**config.mk**
```make
export PLATFORM = ihp-sg13g2
export DESIGN_NAME = repetition_scrubber_flat
export DESIGN_NICKNAME = d
export VERILOG_FILES = /design/src/rtl/repetition_scrubber_if.sv /design/src/rtl/repetition_scrubber.sv /design/src/flat_wrapper.sv
export SDC_FILE = /design/constraint.sdc
export NUM_CORES = 1
export LEC_CHECK = 0
export ABC_AREA = 1
export BUFFER_PORTS_ARGS = -buffer_cell sg13g2_buf_2
export CAP_MARGIN = 20
export CORE_MARGIN = 35
export CORE_UTILIZATION = 35
export DETAILED_ROUTE_END_ITERATION = 10
export PLACE_DENSITY = 0.59
export SKIP_LAST_GASP = 1
export SLEW_MARGIN = 20
export SYNTH_ARGS = -nofsm -noshare
export SYNTH_HDL_FRONTEND = slang
export SYNTH_SLANG_ARGS = --single-unit
export TNS_END_PERCENT = 20
```
**constraint.sdc**
```tcl
create_clock -name clock -period 1.55 [get_ports clock]
set_clock_uncertainty 0.05 [all_clocks]
set_input_delay 0.0775 -clock clock [delete_from_list [all_inputs] [get_ports clock]]
set_output_delay 0.0775 -clock clock [all_outputs]
set_load 0.005 [all_outputs]
```
**src/rtl/repetition_scrubber_if.sv**
```systemverilog
`default_nettype none
// ============================================================================
//  Module      : repetition_scrubber_if
//  Description : Memory port bundle between the repetition scrubber and the
//                shared replicated store (via its request/grant arbiter).
//                master : scrubber side (drives request, write, address, data)
//                slave  : memory/arbiter side (drives grant, read data)
//  Revision    : 1.0 - initial release
// ============================================================================
interface repetition_scrubber_if #(
    parameter int DATA_WIDTH = 8,
    parameter int REPETITION = 3,
    parameter int DEPTH      = 16
);
    localparam int ADDRESS_WIDTH = $clog2(DEPTH);
    localparam int WORD_WIDTH    = REPETITION * DATA_WIDTH;

    logic                     mem_request;
    logic                     mem_grant;
    logic                     mem_write;
    logic [ADDRESS_WIDTH-1:0] mem_address;
    logic [WORD_WIDTH-1:0]    mem_write_data;
    logic [WORD_WIDTH-1:0]    mem_read_data;

    modport master (
        output mem_request,
        output mem_write,
        output mem_address,
        output mem_write_data,
        input  mem_grant,
        input  mem_read_data
    );

    modport slave (
        input  mem_request,
        input  mem_write,
        input  mem_address,
        input  mem_write_data,
        output mem_grant,
        output mem_read_data
    );
endinterface
`default_nettype wire

```
**src/rtl/repetition_scrubber.sv**
```systemverilog
`default_nettype none
// ============================================================================
//  Module      : repetition_scrubber
//  Description : Background scrubber for repetition-coded storage. Sweeps all
//                DEPTH words, reads each one, majority-votes the REPETITION
//                copies bit by bit and rewrites the word with every copy set
//                to the voted value whenever any copy disagrees.
//  Ports       : clock            - single rising-edge clock
//                reset            - asynchronous, active-high
//                enable           - scrubbing allowed (checked only in IDLE)
//                mem              - memory port (request/grant handshake)
//                correction_count - words rewritten, saturates at 0xFFFF
//                sweep_done       - one-cycle pulse as the last word completes
//  Revision    : 1.0 - initial release
// ============================================================================
module repetition_scrubber #(
    parameter int DATA_WIDTH = 8,
    parameter int REPETITION = 3,
    parameter int DEPTH      = 16,
    parameter int INTERVAL   = 256
) (
    input  wire logic                 clock,
    input  wire logic                 reset,
    input  wire logic                 enable,
    repetition_scrubber_if.master     mem,
    output logic [15:0]               correction_count,
    output logic                      sweep_done
);

    localparam int ADDRESS_WIDTH = $clog2(DEPTH);
    localparam int WORD_WIDTH    = REPETITION * DATA_WIDTH;
    localparam int TIMER_WIDTH   = (INTERVAL > 1) ? $clog2(INTERVAL) : 1;
    localparam int COUNT_WIDTH   = $clog2(REPETITION + 1);

    localparam logic [TIMER_WIDTH-1:0]   LAST_TICK    = TIMER_WIDTH'(INTERVAL - 1);
    localparam logic [ADDRESS_WIDTH-1:0] LAST_ADDRESS = ADDRESS_WIDTH'(DEPTH - 1);
    localparam logic [COUNT_WIDTH-1:0]   HALF         = COUNT_WIDTH'(REPETITION / 2);

    typedef enum logic [2:0] {
        ST_IDLE  = 3'd0,
        ST_READ  = 3'd1,
        ST_WAIT  = 3'd2,
        ST_CHECK = 3'd3,
        ST_WRITE = 3'd4,
        ST_NEXT  = 3'd5
    } state_t;

    state_t                   state_q,   state_d;
    logic [TIMER_WIDTH-1:0]   timer_q,   timer_d;
    logic [ADDRESS_WIDTH-1:0] address_q, address_d;
    logic [WORD_WIDTH-1:0]    buffer_q,  buffer_d;
    logic [DATA_WIDTH-1:0]    vote_q,    vote_d;
    logic [15:0]              count_q,   count_d;

    logic [DATA_WIDTH-1:0]    vote_w;
    logic                     mismatch_w;
    logic [COUNT_WIDTH-1:0]   ones_w;

    // Per-bit majority: strictly more than half the copies must be 1, so an
    // even-REPETITION tie falls to 0.
    always_comb begin
        vote_w = '0;
        ones_w = '0;
        for (int b = 0; b < DATA_WIDTH; b++) begin
            ones_w = '0;
            for (int k = 0; k < REPETITION; k++) begin
                ones_w = ones_w + COUNT_WIDTH'(buffer_q[k*DATA_WIDTH + b]);
            end
            vote_w[b] = (ones_w > HALF);
        end
    end

    always_comb begin
        mismatch_w = 1'b0;
        for (int k = 0; k < REPETITION; k++) begin
            if (buffer_q[k*DATA_WIDTH +: DATA_WIDTH] != vote_w) begin
                mismatch_w = 1'b1;
            end
        end
    end

    always_comb begin
        state_d   = state_q;
        timer_d   = timer_q;
        address_d = address_q;
        buffer_d  = buffer_q;
        vote_d    = vote_q;
        count_d   = count_q;
        case (state_q)
            ST_IDLE: begin
                if (!enable) begin
                    timer_d = '0;
                end else if (timer_q == LAST_TICK) begin
                    timer_d = '0;
                    state_d = ST_READ;
                end else begin
                    timer_d = timer_q + TIMER_WIDTH'(1);
                end
            end
            ST_READ: begin
                if (mem.mem_grant) begin
                    state_d = ST_WAIT;
                end
            end
            ST_WAIT: begin
                // Read data is valid exactly in the cycle after acceptance.
                buffer_d = mem.mem_read_data;
                state_d  = ST_CHECK;
            end
            ST_CHECK: begin
                vote_d  = vote_w;
                state_d = mismatch_w ? ST_WRITE : ST_NEXT;
            end
            ST_WRITE: begin
                if (mem.mem_grant) begin
                    if (count_q != 16'hFFFF) begin
                        count_d = count_q + 16'd1;
                    end
                    state_d = ST_NEXT;
                end
            end
            ST_NEXT: begin
                address_d = (address_q == LAST_ADDRESS) ? '0
                                                        : address_q + ADDRESS_WIDTH'(1);
                state_d   = ST_IDLE;
            end
            default: begin
                state_d = ST_IDLE;
            end
        endcase
    end

    always_ff @(posedge clock or posedge reset) begin
        if (reset) begin
            state_q   <= ST_IDLE;
            timer_q   <= '0;
            address_q <= '0;
            buffer_q  <= '0;
            vote_q    <= '0;
            count_q   <= '0;
        end else begin
            state_q   <= state_d;
            timer_q   <= timer_d;
            address_q <= address_d;
            buffer_q  <= buffer_d;
            vote_q    <= vote_d;
            count_q   <= count_d;
        end
    end

    // Outputs decode only registered state, so request/address/data stay
    // frozen for as long as the arbiter withholds the grant.
    assign mem.mem_request    = (state_q == ST_READ) || (state_q == ST_WRITE);
    assign mem.mem_write      = (state_q == ST_WRITE);
    assign mem.mem_address    = address_q;
    assign mem.mem_write_data = (state_q == ST_WRITE) ? {REPETITION{vote_q}} : '0;
    assign correction_count   = count_q;
    assign sweep_done         = (state_q == ST_NEXT) && (address_q == LAST_ADDRESS);

endmodule
`default_nettype wire

```
**src/flat_wrapper.sv**
```systemverilog
// flat-port wrapper written by rule: the top's interface ports become plain ports
module repetition_scrubber_flat 
#(
    parameter int DATA_WIDTH = 8,
    parameter int REPETITION = 3,
    parameter int DEPTH      = 16,
    parameter int INTERVAL   = 256
)
  (clock, reset, enable, correction_count, sweep_done, mem_mem_request, mem_mem_write, mem_mem_address, mem_mem_write_data, mem_mem_grant, mem_mem_read_data);
  repetition_scrubber_if #(.DATA_WIDTH(DATA_WIDTH), .REPETITION(REPETITION), .DEPTH(DEPTH)) mem_i ();
  input  wire logic clock;
  input  wire logic reset;
  input  wire logic enable;
  output logic [15:0] correction_count;
  output logic sweep_done;
  output wire logic [$bits(mem_i.mem_request)-1:0] mem_mem_request;
  output wire logic [$bits(mem_i.mem_write)-1:0] mem_mem_write;
  output wire logic [$bits(mem_i.mem_address)-1:0] mem_mem_address;
  output wire logic [$bits(mem_i.mem_write_data)-1:0] mem_mem_write_data;
  input wire logic [$bits(mem_i.mem_grant)-1:0] mem_mem_grant;
  input wire logic [$bits(mem_i.mem_read_data)-1:0] mem_mem_read_data;
  assign mem_mem_request = mem_i.mem_request;
  assign mem_mem_write = mem_i.mem_write;
  assign mem_mem_address = mem_i.mem_address;
  assign mem_mem_write_data = mem_i.mem_write_data;
  assign mem_i.mem_grant = mem_mem_grant;
  assign mem_i.mem_read_data = mem_mem_read_data;
  repetition_scrubber #(.DATA_WIDTH(DATA_WIDTH), .REPETITION(REPETITION), .DEPTH(DEPTH), .INTERVAL(INTERVAL)) u_core (.clock(clock), .reset(reset), .enable(enable), .mem(mem_i), .correction_count(correction_count), .sweep_done(sweep_done));
endmodule
```
# Word level (Yosys, flattened, before mapping)
# Cells that the tools add are included.
[word_totals]
ff_bits = 63
input_bits = 28
output_inout_bits = 47
elab_cells = 66
[classes]
n_addsub = 19
magnitude_cmp = 8
n_eq_ne = 15
muxes = 13
n_reduce_logical = 5
[op_table]
columns = ["cell", "n"]
rows = [
  ["24-bit 2-to-1 mux", 1],
  ["8-bit inequality test", 3],
  ["1-bit by 1-bit adder with 2-bit output", 8],
  ["16-bit by 1-bit adder with 16-bit output (second input constant)", 1],
  ["2-bit by 1-bit adder with 2-bit output", 8],
  ["2-bit by 1-bit greater-than comparator with 1-bit output (second input constant)", 8],
  ["8-bit 2-to-1 mux", 2],
  ["16-bit inequality test (second input constant)", 1],
  ["3-bit case mux with 5 select lines", 1],
  ["3-bit 2-to-1 mux", 4],
  ["8-bit by 1-bit adder with 8-bit output (second input constant)", 1],
  ["8-bit == test (second input constant)", 1],
  ["3-bit by 2-bit == test with 1-bit output (second input constant)", 2],
  ["3-bit == test (second input constant)", 2],
  ["4-bit by 1-bit adder with 4-bit output (second input constant)", 1],
  ["4-bit == test (second input constant)", 1],
  ["1-bit 2-to-1 mux", 4],
  ["4-bit 2-to-1 mux", 1],
  ["2-bit by 1-bit inequality test with 1-bit output (second input constant)", 2],
  ["2-bit inequality test (second input constant)", 2],
  ["4-bit AND reduction", 1],
  ["3-bit by 1-bit == test with 1-bit output (second input constant)", 1],
  ["3-bit logical NOT", 1],
  ["3-bit AND reduction", 1],
  ["other kinds (2)", 2],
]

# Depth between registers and ports, before layout
# Gate-level depths: netlist of the first run.
[depth]
ltp_word = 9
mapped_depth = 11

# Worst setup path before layout of the first run
# No wires, ideal clock.
[synth_timing]
path_kind = "reg2reg"
start = "register u_core.count_q[0] (netlist: u_core.correction_count[0])"
end = "register u_core.count_q[4] (netlist: u_core.correction_count[4])"
setup_time_ns = 0.120
arrival_time_ns = 1.524
path_slack_ns = -0.145
stages_incl_launch_ff = 11
path_buffers = 1
period_less_slack_ns = 1.695
cell_sequence = "dfrbpq_1 nand2_2 nor3_2 nand4_1 nor3_2 nand4_1 nor3_2 nand3_1 buf_4 nand3_1 nand2_1"
[synth_via]
elab_chain_len = 2
[synth_lines]
columns = ["item", "line", "rtl"]
rows = [
  ["start: declaration", "repetition_scrubber.sv:53", "logic [15:0] count_q, count_d;"],
  ["start signal: assignment", "repetition_scrubber.sv:147", "count_q <= count_d;"],
  ["parallel branches: the longest is 2 deep, another holds 16-bit by 1-bit adder with 16-bit output", "-", ""],
]
# Several ways; the timed one is not identified.
# A chain may end at the register's enable or synchronous reset.

# Worst setup path after layout of the first run
[layout_timing]
start = "register u_core.count_q[0] (netlist: u_core.correction_count[0])"
end = "register u_core.count_q[1] (netlist: u_core.correction_count[1])"
# The elaborated chain is that of the path after synthesis.

==> flow_metrics.env, run 1 <==
export IMPL_critical_path_cell_list="nand2_2, nor3_2, nand4_1, nor3_2, nand4_1, buf_2, nor3_2, nand3_1, buf_2, nand3_1, nand2_1"
export IMPL_initial_core_util=0.362
export IMPL_routed_wl_um=12100
export IMPL_drv_fanout=1
export IMPL_nets=548
export IMPL_clockPowerShare=0.209
export IMPL_worst_pin_slew_ns=0.216
export IMPL_slowest_delay_ns=0.19
export IMPL_gr_usage_all_layers=0.0410
export IMPL_synth_top_cells_by_area="sg13g2_dfrbpq_1 53%, sg13g2_nand3_1 6.1%, sg13g2_nor2_1 5.9%"
export IMPL_placement_rows=33
export IMPL_floorplan_core_area_um2=16000
export IMPL_p_comb_frac=0.234
export IMPL_path_clk_slew_ns=0.03
export IMPL_timing_hold_worst_class="in -> reg"
export IMPL_timing_max_transition_violations_final=0
export IMPL_fin_ws_ns=0.00127
export IMPL_cts_sinks=63
export IMPL_netlist_area_leader_share=0.533
export IMPL_vias_in_the_first_global_route=2729
export IMPL_totalPowerFinal_mw=5.77
export IMPL_timing_critical_path_slowest_stage_cell="sg13g2_dfrbpq_2"
export IMPL_layout_drive_gt1_share=0.210
export IMPL_final_cycle_share=0.999
export IMPL_vdd_drop_max_v=0.00600
export IMPL_cts_tree="built"
export IMPL_crit_path_start_kind="flop"
export IMPL_swShare=0.241
export IMPL_wl_per_cell_um=23.3
export IMPL_cts_inserted_buffers=17
export IMPL_cpMostUsedCell="sg13g2_nor3_2"
export IMPL_criticalPathCategory="reg -> reg"
export IMPL_initialDrtViolationCount=90
export IMPL_insertedDiodeCount=0
export IMPL_hold_violations=0
export IMPL_largest_net_degree_at_the_start_of_global_routing=17
export IMPL_crit_fanout=5
export IMPL_multi_input_area_um2=2210
export IMPL_ys_ff_latch=63
export IMPL_area_growth_pct=28.7
export IMPL_most_frequent_cells_after_synthesis="63 x sg13g2_dfrbpq_1, 51 x sg13g2_inv_1, 47 x sg13g2_nor2_1, 43 x sg13g2_nand2_1, 39 x sg13g2_nand3_1"
export IMPL_power_leakage_nw=577
export IMPL_die_area_um2=39500
export IMPL_fin_setup_tns_ns=0
export IMPL_data_required_critical_path_ns=1.71
export IMPL_via_count=2768
export IMPL_timing_fmax_mhz=646
export IMPL_outcome="finished with violations"
export IMPL_register_area_um2=3090
export IMPL_worstPathArrival_ns=1.71
export IMPL_p_sw_mw=1.39
export IMPL_post_drt_via_cell_ratio=5.33
export IMPL_number_of_levels_in_the_clock_h_tree=4
export IMPL_floorplan_die_width_um=199
export IMPL_gp_routability_congestion=0.504
export IMPL_quantity_of_i_o_buffers_inserted_on_ports=74
export IMPL_period_minus_slack_ns=1.55
export IMPL_critical_path_buffer_and_inverter_count=2
export IMPL_insertion_delay_ns=0.33
export IMPL_power_density_cell_area_nw_per_um2=773
export IMPL_ant_nets=0
export IMPL_cts_root_buf="sg13g2_buf_4"
export IMPL_syn_num_nets=405
export IMPL_preCtsSetupSlack_ns=-0.0351
export IMPL_setup_worst_path_end_class="flop"
export IMPL_placement_cell_area_um2=6560
export IMPL_synth_top_area_cell="sg13g2_dfrbpq_1"
export IMPL_drt_first_pass_iters=4
export IMPL_num_tap_cells=0
export IMPL_grt_antenna_before_repair=0
export IMPL_dieHeight_um=199
export IMPL_clk_path_buf_depth=2
export IMPL_global_route_wire_length_before_repair_um=18100
export IMPL_number_of_instances_in_the_synthesized_netlist=377
export IMPL_synth_yosys_warnings=1
export IMPL_post_synthesis_cell_type_count=27
export IMPL_count_leader_synth="sg13g2_dfrbpq_1"
export IMPL_rsz0062_at_grt="true"
export IMPL_detailedPlacementHpwl_um=9870
export IMPL_worst_path_dominant_cell_family="simple AND/OR/NAND/NOR gates"
export IMPL_fillCellCount=969
export IMPL_netlist_area_um2=5790
export IMPL_layout_cell_area_non_filler_um2=7460
export IMPL_power_sequential_fraction=0.557
export IMPL_failing_checks="fanout limit"
export IMPL_fin_util=0.466
export IMPL_most_used_flip_flop_cell_after_synthesis="sg13g2_dfrbpq_1"
export IMPL_synth_area_per_cell_um2=15.4
export IMPL_timing_max_cap_violations=0
export IMPL_slew_headroom=0.914
export IMPL_drc_violation_count_after_routing=0
export IMPL_grt_total_ovfl=0
export IMPL_power_report_internal_total_mw=4.38
export IMPL_synth_yosys_seq_area_share=0.533
export IMPL_finalSetupViolCount=0
export IMPL_io_pin_count=75
==> cells in the final DEF, fill, tap and decap left out, drive strengths merged <==
| master | n |
|---|---|
| or3 | 1 |
| nand2 | 45 |
| nand3 | 39 |
| dlygate4sd3 | 25 |
| dfrbpq | 63 |
| mux2 | 10 |
| a221oi | 1 |
| nor4 | 1 |
| o21ai | 19 |
| nor2b | 9 |
| xor2 | 5 |
| nand4 | 4 |
| nor2 | 48 |
| a21oi | 30 |
| a22oi | 3 |
| nand2b | 1 |
| nand3b | 2 |
| buf | 142 |
| and3 | 1 |
| xnor2 | 7 |
| a21o | 1 |
| nor3 | 10 |
| inv | 52 |
==> metal layers <==
layer / vias up / GRT usage / routed length [µm]
Metal5: - / 0 / 0
Metal4: 0 / 0 / 136
Metal2: 1178 / 0.105 / 6890
Metal3: 41 / 0.0629 / 5040
Metal1: 1549 / - / -
==> path summary, 6_finish.rpt <==
kind / from / end / slack (ns) / depth (start not counted)
setup / recovery: u_core.correction_count[0] / u_core.correction_count[1] / 0.001 / 11
hold / removal: mem_mem_grant / u_core.correction_count[3] / 0.03 / 5
setup reg to reg: u_core.correction_count[0] / u_core.correction_count[1] / 0.001 / 11
hold reg to reg: u_core.mem.mem_address[2] / u_core.mem.mem_address[2] / 0.24 / 1
max in group asynchronous: reset / u_core.buffer_q[2] / 1.02 / 4
min in group asynchronous: reset / u_core.mem.mem_address[0] / 0.06 / 2
==> registers in the layout, indices dropped and copies added (netlist names) <==
name and cells:
u_core.buffer_q 24, u_core.correction_count 16, u_core.mem.mem_address 4, u_core.state_q 3
u_core.timer_q 8, u_core.vote_q 8
==> kinds of logic (layout without fill, tap and decap cells) <==
| family | count (synthesis) | in the layout | synth area share |
|---|---|---|---|
| flops | 63 | 63 | 0.533 |
| xor+xnor | 12 | 12 | 0.0301 |
| compound gates | 54 | 54 | 0.0871 |
| simple gates | 161 | 161 | 0.233 |
| mux | 10 | 10 | 0.0313 |
| buf+inv | 77 | 219 | 0.0858 |
==> power by group through the flow <==
stage                     clock network [mW]  registers [mW]  logic, mW
after floorplan                            0            3.19      0.889
after global placement                     0            3.22       1.31
after detailed placement                   0            3.23       1.33
after CTS                               1.23            3.21       1.37
after global routing                    1.30            3.26       1.56
final                                   1.20            3.21       1.35
==> final cells by class <==
type                            instances  share of cell area
Clock buffer                           17              0.0526
Clock inverter                          1            0.000730
Inverter                               51              0.0375
Multi-Input combinational cell        237               0.296
Sequential cell                        63               0.414
Timing Repair Buffer                  150               0.199
==> metrics by stage <==
| step | hold slack (ns) | std cells |
|---|---|---|
| global route | 0.0563 | 519 |
| CTS | 0.0345 | 511 |
| detailed placement | 0.206 | 466 |
| floorplan | 0.142 | 377 |
| finish | 0.0295 | 519 |
| global placement | 0.204 | 466 |
==> worst min-delay path, delay by kind of cell <==
family | cells | cell delay, ns
buf+inv | 2 | 0.11
simple gates | 3 | 0.19
==> timing repair <==
action,4_1_cts,5_1_grt
gates resized for setup,0,7
endpoints found under the hold margin,29,0
setup buffers,2,8
endpoints found under the setup margin,8,16
pin swaps,0,7
hold buffers,25,0
No activity file was read; power rests on OpenSTA's default activity.
==> run 2, diff against run 1 <==
BUFFER_PORTS_ARGS = unset   (was -buffer_cell sg13g2_buf_2)
CELL_PAD_IN_SITES_DETAIL_PLACEMENT = 1   (was unset)
CELL_PAD_IN_SITES_GLOBAL_PLACEMENT = 1   (was unset)
DONT_BUFFER_PORTS = 1   (was unset)
PLACE_DENSITY = 0.65   (was 0.59)
==> run 2 against run 1 <==
Compared with the run above:
- the run ends with fanout limit, setup timing unresolved
- final cell count is 13% lower
- die area stayed put
- combinational power is 9% lower
- critical path depth is 2 higher
- critical endpoint is now u_core.correction_count[11]
- largest cell class unchanged
- highest routed layer unchanged
==> flow_metrics.env, run 2 (synthesis results as in run 1) <==
export IMPL_dieHeight_um=199
export IMPL_gp_routability_congestion=0.496
export IMPL_worstHoldEndpoint="u_core.correction_count[4]"
export IMPL_gr_usage_all_layers=0.0444
export IMPL_power_density_cell_area_nw_per_um2=826
export IMPL_metal4_length_um=81
export IMPL_drt_metal2_wl_um=7170
export IMPL_number_of_levels_in_the_clock_h_tree=4
export IMPL_timing_max_transition_violations_final=0
export IMPL_floorplan_core_area_um2=16000
export IMPL_largest_net_degree_at_the_start_of_global_routing=17
export IMPL_reg2reg_to="u_core.correction_count[11]"
export IMPL_cts_tree="built"
export IMPL_floorplan_die_width_um=199
export IMPL_grt_antenna_before_repair=0
export IMPL_layout_drive_gt1_share=0.0771
export IMPL_top_signal_layer_used="Metal4"
export IMPL_crit_fanout=4
export IMPL_swShare=0.247
export IMPL_crit_path_start_kind="flop"
export IMPL_io_pin_count=75
export IMPL_cts_sinks=63
export IMPL_fillCellCount=1111
export IMPL_most_frequent_standard_cell_in_the_layout_excluding_fill_and_tap_cells="sg13g2_dfrbpq_1"
export IMPL_drt_first_pass_iters=4
export IMPL_timing_max_cap_violations=0
export IMPL_period_minus_slack_ns=1.60
export IMPL_routed_wl_um=12600
export IMPL_placement_rows=33
export IMPL_slew_headroom=0.903
export IMPL_rr_worst_depth=13
export IMPL_failing_checks="fanout limit, setup timing"
export IMPL_cts_inserted_buffers=17
export IMPL_cts_root_buf="sg13g2_buf_4"
export IMPL_num_tap_cells=0
export IMPL_final_cycle_share=1.03
export IMPL_path_clk_slew_ns=0.03
export IMPL_timing_fmax_mhz=627
export IMPL_quantity_of_i_o_buffers_inserted_on_ports=0
export IMPL_initialDrtViolationCount=97
export IMPL_via_count=2594
export IMPL_layout_cell_area_non_filler_um2=6870
export IMPL_setup_worst_path_end_class="flop"
export IMPL_clockPowerShare=0.214
export IMPL_data_required_critical_path_ns=1.71
export IMPL_metal3_length_um=5390
export IMPL_p_sw_mw=1.40
export IMPL_fin_ws_ns=-0.0457
export IMPL_ff2ff_setup_slack_ns=-0.05
export IMPL_p_comb_frac=0.217
export IMPL_grt_total_ovfl=0
export IMPL_area_growth_pct=18.7
export IMPL_clk_path_buf_depth=2
export IMPL_criticalPathCategory="reg -> reg"
export IMPL_hold_violations=0
export IMPL_nets=483
export IMPL_initial_core_util=0.362
export IMPL_hold_slack_ns=0.0805
export IMPL_outcome="finished with violations"
export IMPL_post_drt_via_cell_ratio=5.71
export IMPL_finalSetupViolCount=4
export IMPL_timing_hold_worst_path_depth=5
export IMPL_vdd_drop_max_v=0.0107
export IMPL_placement_cell_area_um2=5900
export IMPL_worstPathArrival_ns=1.76
export IMPL_ant_nets=0
export IMPL_largest_register_ff_count=24
export IMPL_die_area_um2=39500
export IMPL_hold_start="mem_mem_grant"
export IMPL_rsz0062_at_grt="true"
export IMPL_power_leakage_nw=567
export IMPL_layout_common_cells="62 x sg13g2_dfrbpq_1, 51 x sg13g2_inv_1, 48 x sg13g2_buf_1"
export IMPL_insertedDiodeCount=0
export IMPL_global_route_wire_length_before_repair_um=19700
export IMPL_power_report_internal_total_mw=4.27
export IMPL_drc_violation_count_after_routing=0
export IMPL_vias_in_the_first_global_route=2827
export IMPL_power_sequential_fraction=0.569
export IMPL_worst_reg2reg_path_startpoint="u_core.correction_count[2]"
export IMPL_register_containing_the_most_flip_flops_in_the_final_layout="u_core.buffer_q"
export IMPL_wl_per_cell_um=27.8
export IMPL_worst_pin_slew_ns=0.243
export IMPL_timing_hold_worst_class="in -> reg"
export IMPL_insertion_delay_ns=0.33
export IMPL_detailedPlacementHpwl_um=9910
export IMPL_drv_fanout=1
-- run 2: changes by cell type in the layout (fill, tap and decap cells not counted) --
| cell | change |
|---|---|
| sg13g2_buf_2 | -74 |
| sg13g2_dfrbpq_2 | -1 |
| sg13g2_dfrbpq_1 | +1 |
| sg13g2_dlygate4sd3_1 | +2 |
| sg13g2_buf_1 | +6 |
| sg13g2_buf_4 | +1 |
-- run 2: layer usage --
metal	vias up	global-route usage
Metal5	-	0
Metal4	0	0
Metal3	19	0.0695
Metal2	1156	0.112
Metal1	1419	-
-- run 2: worst max path at each step --
stage                                          start                     endpoint  slack (ns)
final                     u_core.correction_count[2]  u_core.correction_count[11]       -0.05
after CTS                 u_core.correction_count[0]   u_core.correction_count[9]       -0.02
after global placement    u_core.correction_count[1]   u_core.correction_count[6]        0.07
after global routing      u_core.correction_count[1]   u_core.correction_count[9]       -0.20
after detailed placement  u_core.correction_count[1]   u_core.correction_count[1]       -0.06
after floorplan           u_core.correction_count[0]   u_core.correction_count[4]       -0.14
-- run 2: worst max-delay path, stage by stage (launching register included) --
cell and delay, ns:
sg13g2_dfrbpq_1 0.18, sg13g2_inv_1 0.06, sg13g2_nor3_2 0.12, sg13g2_nand4_1 0.17, sg13g2_nor3_2 0.12, sg13g2_buf_1 0.10
sg13g2_buf_1 0.07, sg13g2_buf_1 0.06, sg13g2_buf_1 0.07, sg13g2_buf_1 0.11, sg13g2_nand3_1 0.13, sg13g2_xnor2_1 0.11
sg13g2_nand3_1 0.11, sg13g2_nand2_1 0.05
-- run 2: per-stage QoR --
step                      total power [mW]  worst slack [ns]  std cells  utilization  setup TNS (ns)
after global placement                4.39            0.0684        393        0.369               0
final                                 5.68           -0.0457        454        0.430         -0.0789
after detailed placement              4.45           -0.0647        393        0.369          -0.404
after floorplan                       4.08            -0.145        377            -           -1.72
after CTS                             5.73           -0.0220        453        0.429         -0.0255
after global routing                  6.02            -0.196        454        0.430           -2.27
-- run 2: final cells by class --
cell class / instances / area (µm²) / area share
clock inverters: 1 / 5.44 / 0.000792
flip-flops and latches: 63 / 3090 / 0.449
inverters: 51 / 279 / 0.0407
clock buffers: 17 / 392 / 0.0570
multi-input cells: 237 / 2210 / 0.321
repair buffers: 85 / 900 / 0.131
-- run 2: repair_timing --
item	CTS	global route
setup buffers	15	5
setup endpoints to repair	14	17
endpoints found under the hold margin	37	0
gates resized for setup	6	2
hold buffers	27	0
pin swaps	4	3
-- run 2: power groups by stage --
stage	Combinational (mW)	Sequential, mW	Clock (mW)
2_1_floorplan	0.889	3.19	0
3_3_place_gp	1.15	3.24	0
3_5_place_dp	1.19	3.26	0
4_1_cts	1.25	3.24	1.25
5_1_grt	1.42	3.29	1.31
6_report	1.23	3.23	1.22
==> run 3, diff against run 2 <==
==> constraint.sdc (replaced) <==
create_clock -name clock -period 1.55 [get_ports clock]
set_clock_uncertainty 0.05 [all_clocks]
set_input_delay 0.31 -clock clock [delete_from_list [all_inputs] [get_ports clock]]
set_output_delay 0.31 -clock clock [all_outputs]
set_load 0.005 [all_outputs]
==> run 3 against run 2 <==
Compared with the run above:
- combinational power is essentially flat
- critical path depth shrank 2
- power hardly changed
- clock power hardly changed
- worst setup slack worse by 0.062 ns
- routed wire length is 3.4% lower
- hold slack got worse by 0.043 ns
- first-iteration DRC count decreased by 26%
- the run still ends with fanout limit, setup timing unresolved
- die area unchanged
- critical endpoint is now u_core.correction_count[7]
- fmax decreased by 3.7%
- sequential share of layout area increased by 3.3 points
==> flow_metrics.env, run 3 (synthesis results as in run 1) <==
export IMPL_outcome="finished with violations"
export IMPL_failing_checks="fanout limit, setup timing"
export IMPL_drt_metal2_wl_um=6960
export IMPL_quantity_of_i_o_buffers_inserted_on_ports=0
export IMPL_layout_drive_gt1_share=0.0957
export IMPL_layout_common_cells="61 x sg13g2_dfrbpq_1, 51 x sg13g2_inv_1, 43 x sg13g2_nor2_1, 43 x sg13g2_nand2_1, 40 x sg13g2_buf_1"
export IMPL_largest_register_ff_count=24
export IMPL_floorplan_die_width_um=199
export IMPL_data_required_critical_path_ns=1.71
export IMPL_cts_tree="built"
export IMPL_placement_rows=33
export IMPL_power_density_cell_area_nw_per_um2=887
export IMPL_fin_util=0.401
export IMPL_drv_fanout=1
export IMPL_cts_inserted_buffers=17
export IMPL_layout_cell_area_non_filler_um2=6400
export IMPL_num_tap_cells=0
export IMPL_grt_antenna_before_repair=0
export IMPL_final_cycle_share=1.07
export IMPL_p_comb_frac=0.214
export IMPL_cts_root_buf="sg13g2_buf_4"
export IMPL_area_growth_pct=10.6
export IMPL_floorplan_core_area_um2=16000
export IMPL_timing_max_transition_violations_final=0
export IMPL_cts_sinks=63
export IMPL_drc_violation_count_after_routing=0
export IMPL_slew_headroom=0.906
export IMPL_initialDrtViolationCount=72
export IMPL_die_area_um2=39500
export IMPL_clk_path_buf_depth=2
export IMPL_dieHeight_um=199
export IMPL_gp_routability_congestion=0.499
export IMPL_finalSetupViolCount=14
export IMPL_nets=447
export IMPL_slowest_delay_ns=0.21
export IMPL_worstPathArrival_ns=1.82
export IMPL_path_clk_slew_ns=0.03
export IMPL_timing_fmax_mhz=603
export IMPL_via_count=2433
export IMPL_hold_start="mem_mem_read_data[11]"
export IMPL_register_containing_the_most_flip_flops_in_the_final_layout="u_core.buffer_q"
export IMPL_crit_path_start_kind="flop"
export IMPL_critical_path_cell_list="nand2_2, nor3_2, nand4_1, nor3_2, nand4_1, buf_2, nor3_2, nand3_1, buf_4, nand3_1, nand2_1"
export IMPL_number_of_levels_in_the_clock_h_tree=4
export IMPL_setup_worst_path_end_class="flop"
export IMPL_timing_critical_path_slowest_stage_cell="sg13g2_nand4_1"
export IMPL_placement_cell_area_um2=5890
export IMPL_ant_nets=0
export IMPL_fin_ws_ns=-0.108
export IMPL_timing_hold_worst_class="in -> reg"
export IMPL_crit_fanout=8
export IMPL_vias_in_the_first_global_route=2636
export IMPL_largest_net_degree_at_the_start_of_global_routing=17
export IMPL_insertedDiodeCount=0
export IMPL_post_drt_via_cell_ratio=5.82
export IMPL_period_minus_slack_ns=1.66
export IMPL_clockPowerShare=0.217
export IMPL_p_sw_mw=1.42
export IMPL_worst_pin_slew_ns=0.235
export IMPL_criticalPathCategory="reg -> reg"
export IMPL_critical_path_buffer_and_inverter_count=2
export IMPL_worst_reg2reg_path_startpoint="u_core.correction_count[0]"
export IMPL_cpMostUsedCell="sg13g2_nor3_2"
export IMPL_global_route_wire_length_before_repair_um=18500
export IMPL_worst_path_dominant_cell_family="simple AND/OR/NAND/NOR gates"
export IMPL_metal4_length_um=83
export IMPL_swShare=0.250
export IMPL_power_sequential_fraction=0.569
export IMPL_hold_slack_ns=0.0379
export IMPL_gr_usage_all_layers=0.0429
export IMPL_timing_max_cap_violations=0
export IMPL_most_frequent_standard_cell_in_the_layout_excluding_fill_and_tap_cells="sg13g2_dfrbpq_1"
export IMPL_grt_total_ovfl=0
export IMPL_drt_first_pass_iters=4
export IMPL_initial_core_util=0.362
export IMPL_cts_hold_repair_buffers=0
export IMPL_insertion_delay_ns=0.34
export IMPL_vdd_drop_max_v=0.00939
export IMPL_metal3_length_um=5170
export IMPL_power_report_internal_total_mw=4.26
export IMPL_totalPowerFinal_mw=5.68
export IMPL_hold_violations=0
export IMPL_power_leakage_nw=591
export IMPL_worstSetupStartpoint="u_core.correction_count[0]"
export IMPL_io_pin_count=75
export IMPL_wl_per_cell_um=29.2
export IMPL_detailedPlacementHpwl_um=9790
export IMPL_routed_wl_um=12200
export IMPL_fin_setup_tns_ns=-1.35
export IMPL_rsz0062_at_grt="true"
-- run 3: path summary, 6_finish.rpt --
check	endpoint	slack (ns)	depth (start not counted)
worst max-delay path	u_core.correction_count[7]	-0.11	11
worst min-delay path	u_core.buffer_q[11]	0.04	2
worst max register to register	u_core.correction_count[7]	-0.11	11
worst min register to register	u_core.vote_q[5]	0.25	2
max in group asynchronous	u_core.vote_q[2]	0.92	3
min in group asynchronous	u_core.timer_q[5]	0.07	1
-- run 3: power by group through the flow --
stage / logic (mW) / clock network [mW] / registers (mW)
finish: 1.22 / 1.23 / 3.23
floorplan: 0.889 / 0 / 3.19
detailed placement: 1.21 / 0 / 3.26
global route: 1.41 / 1.33 / 3.28
global placement: 1.16 / 0 / 3.24
CTS: 1.24 / 1.27 / 3.24
-- run 3: what timing repair did --
| action | in CTS | in global routing |
|---|---|---|
| pin swaps | 2 | 10 |
| gates resized for setup | 8 | 5 |
| setup buffers | 1 | 7 |
| endpoints found under the setup margin | 27 | 41 |
-- run 3: cell type report --
| class | instances | area [µm²] |
|---|---|---|
| fill | 1138 | 9580 |
| clock buffer | 17 | 392 |
| timing repair buffer | 49 | 406 |
| multi-input combinational | 237 | 2230 |
| clock inverter | 1 | 5.44 |
| sequential | 63 | 3090 |
| inverter | 51 | 279 |
-- run 3: stage by stage --
stage	worst slack [ns]	instances
floorplan	-0.145	377
global placement	0.0410	392
detailed placement	-0.0419	392
CTS	-0.0226	411
global route	-0.271	418
finish	-0.108	418
-- run 3: worst register-to-register path, delay by kind of cell, from the launching register on --
| family | cells | stage delay (ns) |
|---|---|---|
| AND/OR/NAND/NOR | 9 | 1.06 |
| buffers and inverters | 2 | 0.26 |
| flip-flops | 1 | 0.19 |
-- run 3: layer usage --
metal   up-vias  share of wire  global-route usage
Metal1     1348              -                   -
Metal2     1067           0.57               0.108
Metal3       18           0.42              0.0672
Metal4        0         0.0068                   0
Metal5        -              0                   0
